===== src/rtl/mem_port_arbiter.sv =====
// Arbitrates one single-port SRAM between the instruction-fetch and data ports.
// The data port has priority. A starvation counter lets fetch win the contested cycle after it has waited STARVE_MAX cycles.
module mem_port_arbiter #(
    parameter int ADDR_W     = 14,
    parameter int DATA_W     = 32,
    parameter int STARVE_MAX = 3
) (
    input  logic                clk,
    input  logic                rst,
    input  logic                if_req,
    input  logic [ADDR_W-1:0]   if_addr,
    output logic                if_gnt,
    output logic                if_rvalid,
    output logic [DATA_W-1:0]   if_rdata,
    input  logic                dm_req,
    input  logic [DATA_W/8-1:0] dm_web,
    input  logic [ADDR_W-1:0]   dm_addr,
    input  logic [DATA_W-1:0]   dm_wdata,
    output logic                dm_gnt,
    output logic                dm_rvalid,
    output logic [DATA_W-1:0]   dm_rdata,
    output logic                sram_cs,
    output logic                sram_oe,
    output logic [DATA_W/8-1:0] sram_web,
    output logic [ADDR_W-1:0]   sram_a,
    output logic [DATA_W-1:0]   sram_di,
    input  logic [DATA_W-1:0]   sram_do
);

    localparam int                 LANES      = DATA_W / 8;
    localparam logic [3:0]         STARVE_LIM = 4'(STARVE_MAX);
    localparam logic [LANES-1:0]   WEB_READ   = {LANES{1'b1}};

    typedef enum logic [1:0] {
        OWN_NONE = 2'd0,
        OWN_IF   = 2'd1,
        OWN_DM   = 2'd2
    } owner_e;

    logic [3:0]        starve_cnt_q, starve_cnt_d;
    owner_e            resp_owner_q, resp_owner_d;
    logic [ADDR_W-1:0] sram_a_q, sram_a_d;
    logic [DATA_W-1:0] sram_di_q, sram_di_d;
    logic              starved;
    logic              dm_is_read;

    assign starved    = (starve_cnt_q == STARVE_LIM);
    assign dm_is_read = (dm_web == WEB_READ);

    // Grant selection; requests are ignored while reset is asserted
    always_comb begin
        if_gnt = 1'b0;
        dm_gnt = 1'b0;
        if (rst) begin
            if_gnt = 1'b0;
            dm_gnt = 1'b0;
        end else if (if_req && (!dm_req || starved)) begin
            if_gnt = 1'b1;
        end else if (dm_req) begin
            dm_gnt = 1'b1;
        end else begin
            if_gnt = 1'b0;
            dm_gnt = 1'b0;
        end
    end

    // Next-state: starvation count, response owner, held SRAM address/data
    always_comb begin
        starve_cnt_d = starve_cnt_q;
        resp_owner_d = OWN_NONE;
        sram_a_d     = sram_a_q;
        sram_di_d    = sram_di_q;

        if (!if_req || if_gnt) begin
            starve_cnt_d = 4'd0;
        end else if (starve_cnt_q < STARVE_LIM) begin
            starve_cnt_d = starve_cnt_q + 4'd1;
        end else begin
            starve_cnt_d = starve_cnt_q;
        end

        if (if_gnt) begin
            resp_owner_d = OWN_IF;
            sram_a_d     = if_addr;
        end else if (dm_gnt) begin
            resp_owner_d = dm_is_read ? OWN_DM : OWN_NONE;
            sram_a_d     = dm_addr;
            sram_di_d    = dm_wdata;
        end else begin
            resp_owner_d = OWN_NONE;
        end
    end

    // SRAM pin drive; address and write data keep their last value when idle
    always_comb begin
        sram_cs  = 1'b0;
        sram_oe  = 1'b0;
        sram_web = WEB_READ;
        sram_a   = sram_a_d;
        sram_di  = sram_di_d;
        if (if_gnt) begin
            sram_cs = 1'b1;
            sram_oe = 1'b1;
        end else if (dm_gnt) begin
            sram_cs  = 1'b1;
            sram_oe  = dm_is_read;
            sram_web = dm_web;
        end else begin
            sram_cs = 1'b0;
        end
    end

    // State registers
    always_ff @(posedge clk or posedge rst) begin
        if (rst) begin
            starve_cnt_q <= 4'd0;
            resp_owner_q <= OWN_NONE;
            sram_a_q     <= {ADDR_W{1'b0}};
            sram_di_q    <= {DATA_W{1'b0}};
        end else begin
            starve_cnt_q <= starve_cnt_d;
            resp_owner_q <= resp_owner_d;
            sram_a_q     <= sram_a_d;
            sram_di_q    <= sram_di_d;
        end
    end

    // Read data goes unqualified to both ports; rvalid tells the consumer which one owns it
    assign if_rvalid = (resp_owner_q == OWN_IF);
    assign dm_rvalid = (resp_owner_q == OWN_DM);
    assign if_rdata  = rst ? {DATA_W{1'b0}} : sram_do;
    assign dm_rdata  = rst ? {DATA_W{1'b0}} : sram_do;

endmodule


===== config.mk =====
export PLATFORM = ihp-sg13g2
export DESIGN_NAME = mem_port_arbiter
export DESIGN_NICKNAME = d
export VERILOG_FILES = /design/src/rtl/mem_port_arbiter.sv
export SDC_FILE = /design/constraint.sdc
export NUM_CORES = 1
export LEC_CHECK = 0
export ABC_CLOCK_PERIOD_IN_PS = 2050
export BUFFER_PORTS_ARGS = -buffer_cell sg13g2_buf_2
export CAP_MARGIN = 20
export CORE_MARGIN = 35
export CORE_UTILIZATION = 38
export DETAILED_ROUTE_END_ITERATION = 8
export MAX_ROUTING_LAYER = Metal4
export PLACE_DENSITY = 0.86
export SLEW_MARGIN = 20
export SYNTH_ARGS = -nofsm -noshare
export SYNTH_HDL_FRONTEND = slang
export SYNTH_SLANG_ARGS = --single-unit

===== constraint.sdc =====
create_clock -name clk -period 2.05 [get_ports clk]
set_clock_uncertainty 0.2 [all_clocks]
set_input_delay 0.205 -clock clk [delete_from_list [all_inputs] [get_ports clk]]
set_output_delay 0.205 -clock clk [all_outputs]
set_load 0.005 [all_outputs]

==> impl_metrics.py, run 1 <==
metrics = {
    "setup_path": {
        "regToRegSetupSlack_ns": 0.30,
        "cp-start-kind": "primary input",
        "crit_path_end_kind": "output pin",
        "required_ns": 1.64,
        "critPathArrivalTime_ns": 1.53,
        "crit_fanout": 8,
        "critPathKind": "in2out",
    },
    "route": {
        "vias_per_cell": 5.21,
        "avgRoutedWirePerCell_um": 38.2,
        "first_pass_iters": 4,
        "ant_nets": 0,
        "drc": 0,
        "vias": 2683,
        "drt_iter0_drc": 153,
        "postRouteWirelength_mm": 19.7,
    },
    "finish": {
        "diodes": 0,
        "nets": 613,
        "multi_input_area_sq_um": 1500,
        "layout-area-overhead-vs-synth_pct": 58.9,
        "drive_gt1_share_pct": 46.6,
        "fillCellCount": 581,
        "regArea_sq_um": 2550,
    },
    "synthesis": {
        "synth-seq-cells": 52,
        "synthTopCellsByArea": "dfrbpq_1 (55%), mux2_1 (11%), nor2b_1 (6.8%)",
        "yosysMostFrequentCell": "dfrbpq_1",
        "synth_common_cells": "dfrbpq_1 (52), buf_1 (35), nor2b_1 (35)",
        "syn_area_per_cell_sq_um": 18.8,
        "yosysWarnings": 1,
        "ys_seq_area_share_pct": 54.6,
        "synth.largest_area_cell": "dfrbpq_1",
        "synth_fp_nets": 348,
        "ys_types": 29,
        "synth_cells": 248,
        "yosys_most_used_dff": "dfrbpq_1",
        "synth_largest_type_area_fraction_pct": 54.6,
        "synth_area_sq_um": 4670,
    },
    "global_routing": {
        "grt_overflow_total": 0,
        "grt_max_degree": 9,
        "grt_usage_pct": 10.8,
        "grt_pass1_vias": 2854,
        "grt_pass1_wl_mm": 26.8,
        "antenna_found_initial": 0,
    },
    "sta": {
        "fin_crit_ns": 1.94,
        "worst_slew_pin_slew_ns": 0.249,
        "max-slew-margin-rel_pct": 90.1,
        "finalHoldViolCount": 0,
        "fin_ws_ns": 0.112,
        "final.period_utilization_pct": 94.5,
        "setup_tns_ns": 0,
        "slew_violations": 0,
        "rsz0062_at_grt": "no",
        "fmax_mhz": 516,
        "fanout_violations": 0,
        "setup_viol": 0,
    },
    "floorplan": {
        "fp-row-count": 28,
        "io_pins": 220,
        "die_w_um": 181,
        "coreArea_sq_um": 11700,
        "tap-cell-count": 0,
        "die-height_um": 181,
        "dieArea_sq_um": 32700,
        "start_util_pct": 39.9,
    },
    "clock_network": {
        "cts.reportedPaths.clkPinSlew_ns": 0.05,
        "cts_tree": "done",
        "clockBufferDepth": 2,
        "clock-sinks": 52,
        "htree_levels": 3,
        "worstSkewPairLatency_ns": 0.24,
        "cts_made_buffers": 9,
        "cts-root-buf": "buf_4",
    },
    "pwr": {
        "power_frac_comb_pct": 21.8,
        "p_int_mw": 2.00,
        "vdd_drop_max_mv": 2.66,
        "p_sw_mw": 0.480,
        "cellPowerDensity_nw_per_um2": 334,
        "power_frac_clock_pct": 15.7,
        "swShare_pct": 19.4,
        "p_seq_share_pct": 62.5,
        "power.leakage_nw": 335,
    },
    "place": {
        "dp_hpwl_mm": 16.1,
        "place.gp.congestion": 0.765,
        "io_buffer_count": 219,
        "place_ws_ns": 0.487,
    },
    "run": {
        "drv_cap": 0,
    },
    "hold_path": {
        "worstHoldPathType": "in2reg",
    },
    "status": {
        "run_status": "finished, final reports clean",
    },
}
worst paths after layout:
kind / from / to / cells after the start
min in group asynchronous: rst / sram_di_q[31] / 2
worst min-delay path: rst / resp_owner_q[1] / 4
max in group asynchronous: rst / sram_di_q[22] / 4
worst max register to register: starve_cnt_q[0] / sram_a_q[1] / 7
worst max-delay path: if_req / sram_di[6] / 9
worst min register to register: starve_cnt_q[2] / starve_cnt_q[2] / 1
layer usage:
| metal | vias to the layer above | GRT usage, % | routed length, um |
|---|---|---|---|
| Metal1 | 1351 | - | - |
| Metal2 | 1268 | 21.4 | 11800 |
| Metal3 | 64 | 10.8 | 7480 |
| Metal4 | 0 | 0.105 | 335 |
| Metal5 | - | - | 0 |
what timing repair did:
| item | in CTS | in global routing |
|---|---|---|
| hold buffers | 55 | 0 |
| setup buffers | 0 | 0 |
| setup endpoints to repair | 0 | 0 |
| resized for setup | 0 | 0 |
| endpoints found under the hold margin | 51 | 0 |
kinds of logic (layout without fill, tap and decap cells):
logic type,Yosys count,in the layout,share of synthesized area (%)
buffers and inverters,69,336,13.2
AND/OR/NAND/NOR,68,68,13.3
flip-flops,52,52,54.6
multiplexers,32,32,12.6
AO/OA/AOI/OAI,27,27,6.33
critical path, cell delays in order:
cell           delay (ns)
dlygate4sd3_1        0.36
buf_2                0.11
nand3_1              0.08
nand2_2              0.11
inv_8                0.05
buf_2                0.13
buf_2                0.17
mux2_1               0.21
buf_2                0.10
power by group through the flow:
stage                     logic, mW  registers [mW]  clock network [mW]
after global placement        0.446            1.56                   0
after floorplan               0.204            1.55                   0
after global routing          0.584            1.55               0.438
final                         0.540            1.55               0.390
after detailed placement      0.463            1.56                   0
after CTS                     0.538            1.55               0.398
metrics by stage:
stage                     util [%]  hold slack (ns)  std cells  area, sq um  total power, mW
final                         63.5           0.0575        515         7420             2.48
after floorplan                  -           0.0700        248         4670             1.75
after detailed placement      54.5           0.0892        447         6370             2.02
after global placement        54.5           0.0796        447         6370             2.01
after CTS                     63.5           0.0465        515         7420             2.48
after global routing          63.5           0.0568        515         7420             2.57
state kept, by name, summed over array words and instances, names as in the netlist:
signal        cells
sram_di_q        32
sram_a_q         14
starve_cnt_q      4
resp_owner_q      2
placed cells by master, fill, tap and decap left out:
master | Yosys | final
nor2b_2 | 1 | 1
buf_4 | 2 | 9
dfrbpq_1 | 52 | 52
nand2b_1 | 4 | 4
and3_1 | 3 | 3
nand2_2 | 1 | 1
buf_2 | 2 | 222
o21ai_1 | 9 | 9
and2_1 | 9 | 9
or2_1 | 1 | 1
buf_1 | 35 | 20
nor2_1 | 8 | 8
a21o_1 | 1 | 1
a21oi_1 | 3 | 3
nor2_2 | 1 | 1
inv_1 | 24 | 27
mux2_2 | 3 | 3
nand3_1 | 2 | 2
inv_2 | 1 | 2
nor3_1 | 1 | 1
nand2_1 | 1 | 1
inv_8 | 1 | 1
nor2b_1 | 35 | 35
nand4_1 | 1 | 1
dlygate4sd3_1 | 0 | 55
a221oi_1 | 6 | 6
a22oi_1 | 8 | 8
mux2_1 | 29 | 29
layout make-up:
cell class	count	area share [%]
Sequential cell	52	34.3
Clock inverter	4	0.294
Clock buffer	9	1.76
Multi-Input combinational cell	127	20.3
Timing Repair Buffer	297	41.2
Inverter	26	2.13
Note: power is estimated with default switching activity, not from simulation.
==> run 2: changes to the inputs <==
- PLACE_DENSITY: 0.86 -> 0.78
==> run 2 against run 1 <==
  * Non-clock buffer count rose by 2
  * First-iteration DRC count shrank 37%
  * Sequential cell count unchanged
  * Fmax up 2.8%
  * Cell count up 0.39%
  * Sequential share of layout area is 0.050 points lower
  * Final area increased by 0.15%
  * Highest routed layer unchanged
  * Global-route usage fell by 0.42 points
  * Critical path type unchanged
  * Core utilization up 0.093 points
  * Combinational power shrank 2%
  * Routed wire length down 4.0%
==> impl_metrics.py, run 2 (synthesis gave the netlist of run 1 again) <==
metrics = {
    "status": {
        "run_status": "finished, final reports clean",
    },
    "sta": {
        "final.period_utilization_pct": 92.0,
        "fin_ws_ns": 0.165,
        "rsz0062_at_grt": "no",
        "worst_slew_pin_slew_ns": 0.255,
        "setup_tns_ns": 0,
        "fmax_mhz": 530,
        "finalHoldViolCount": 0,
        "fanout_violations": 0,
        "slew_violations": 0,
        "max-slew-margin-rel_pct": 89.8,
        "fin_crit_ns": 1.89,
        "setup_viol": 0,
    },
    "finish": {
        "largest_register_ffs": 32,
        "reg_top3": "sram_di_q: 32 flops, sram_a_q: 14 flops, starve_cnt_q: 4 flops",
        "final_common_cell": "buf_2",
        "layout-area-overhead-vs-synth_pct": 59.2,
        "final_area_sq_um": 7430,
        "layout_common_cells": "buf_2 (220), dlygate4sd3_1 (55), dfrbpq_1 (52)",
        "nets": 615,
        "regMostFlops": "sram_di_q",
        "diodes": 0,
        "drive_gt1_share_pct": 46.0,
    },
    "clock_network": {
        "worstSkewPairLatency_ns": 0.23,
        "clock-sinks": 52,
        "cts_made_buffers": 9,
        "cts-root-buf": "buf_4",
        "clockBufferDepth": 2,
        "cts_tree": "done",
        "cts.reportedPaths.clkPinSlew_ns": 0.05,
        "htree_levels": 3,
    },
    "setup_path": {
        "cpPeakStageDelay_ns": 0.36,
        "regToRegSetupSlack_ns": 0.29,
        "timing.rr.start": "starve_cnt_q[0]",
        "crit_cells": 8,
        "path_buf_inv": 5,
        "crit_fanout": 8,
        "critPathSlowestCell": "dlygate4sd3_1",
        "required_ns": 1.64,
        "cp-start-kind": "primary input",
        "endpoint": "sram_di[9]",
        "ff2ff_path_depth": 7,
        "r2r-end": "sram_a_q[13]",
        "cp_top_family": "buffers and inverters",
        "crit_chain": "dlygate4sd3_1, buf_2, nand3_1, nand2_2, inv_8, buf_1, mux2_1, buf_2",
        "path_common_cell": "buf_2",
        "critPathArrivalTime_ns": 1.48,
        "critPathKind": "in2out",
        "crit_path_end_kind": "output pin",
        "critPathLaunch": "if_req",
    },
    "place": {
        "place_area_sq_um": 6380,
        "io_buffer_count": 219,
        "dp_hpwl_mm": 15.9,
        "place_ws_ns": 0.439,
        "place.gp.congestion": 0.765,
    },
    "route": {
        "metal2Wirelength_mm": 11.7,
        "drt_iter0_drc": 97,
        "dr_wl_metal4_um": 160,
        "first_pass_iters": 4,
        "postRouteWirelength_mm": 18.9,
        "ant_nets": 0,
        "avgRoutedWirePerCell_um": 36.5,
        "wl_metal3_mm": 6.96,
        "vias_per_cell": 5.07,
        "vias": 2621,
        "drc": 0,
    },
    "global_routing": {
        "grt_overflow_total": 0,
        "grt_pass1_wl_mm": 25.7,
        "grt_pass1_vias": 2776,
        "grt_max_degree": 9,
        "antenna_found_initial": 0,
        "grt_usage_pct": 10.4,
    },
    "floorplan": {
        "coreArea_sq_um": 11700,
        "fp-row-count": 28,
        "start_util_pct": 39.9,
        "dieArea_sq_um": 32700,
        "tap-cell-count": 0,
        "die_w_um": 181,
        "die-height_um": 181,
        "io_pins": 220,
    },
    "hold_path": {
        "worstHoldPathType": "in2reg",
    },
    "pwr": {
        "cellPowerDensity_nw_per_um2": 330,
        "vdd_drop_max_mv": 5.51,
        "power.leakage_nw": 331,
    },
    "run": {
        "drv_cap": 0,
    },
}
-- run 2: changes by cell type in the layout (fill, tap and decap cells not counted) --
cell | before | now
buf_1 | 20 | 24
buf_2 | 222 | 220
-- run 2: power by group --
part | total, mW | internal, mW | switching [mW]
clock | 0.376 | 0.168 | 0.209
sequential | 1.55 | 1.52 | 0.0267
combinational | 0.531 | 0.311 | 0.220
total | 2.45 | 2.00 | 0.455
-- run 2: final cells by class --
type	count	area (sq um)
Clock buffer	9	131
Inverter	26	158
Fill cell	585	4260
Timing Repair Buffer	299	3070
Clock inverter	4	21.8
Sequential cell	52	2550
Multi-Input combinational cell	127	1500
-- run 2: repair_timing --
action | in CTS | in global routing
endpoints found under the hold margin | 51 | 0
hold buffers | 55 | 0
setup buffers | 0 | 0
gates resized for setup | 0 | 0
-- run 2: how the worst min path moves through the flow --
stage | startpoint | end | slack, ns | depth (start not counted)
floorplan | starve_cnt_q[2] | starve_cnt_q[2] | 0.07 | 1
global placement | starve_cnt_q[2] | starve_cnt_q[2] | 0.08 | 1
detailed placement | starve_cnt_q[2] | starve_cnt_q[2] | 0.08 | 1
CTS | dm_addr[6] | sram_a_q[6] | 0.06 | 4
global route | dm_addr[6] | sram_a_q[6] | 0.07 | 4
finish | dm_addr[11] | sram_a_q[11] | 0.07 | 4
-- run 2: per-layer routing --
metal	up-vias	part of all wire [%]	track usage, %
Metal1	1355	-	-
Metal2	1235	62	21.2
Metal3	31	37	9.96
Metal4	0	0.85	0
Metal5	-	0	-
-- run 2: metrics by stage --
stage	utilization (%)	hold WS [ns]	instances	total power [mW]
after CTS	63.6	0.0586	517	2.47
after floorplan	-	0.0700	248	1.75
final	63.6	0.0747	517	2.45
after global placement	54.6	0.0791	449	2.01
after detailed placement	54.6	0.0803	449	2.02
after global routing	63.6	0.0681	517	2.55
-- run 2: worst reg2reg max path: stages (launching register included) --
cell and delay [ns]:
dfrbpq_1 0.21, and2_1 0.11, a21o_1 0.12, nand3_1 0.24, inv_2 0.15, buf_1 0.12, a221oi_1 0.09, dlygate4sd3_1 0.41
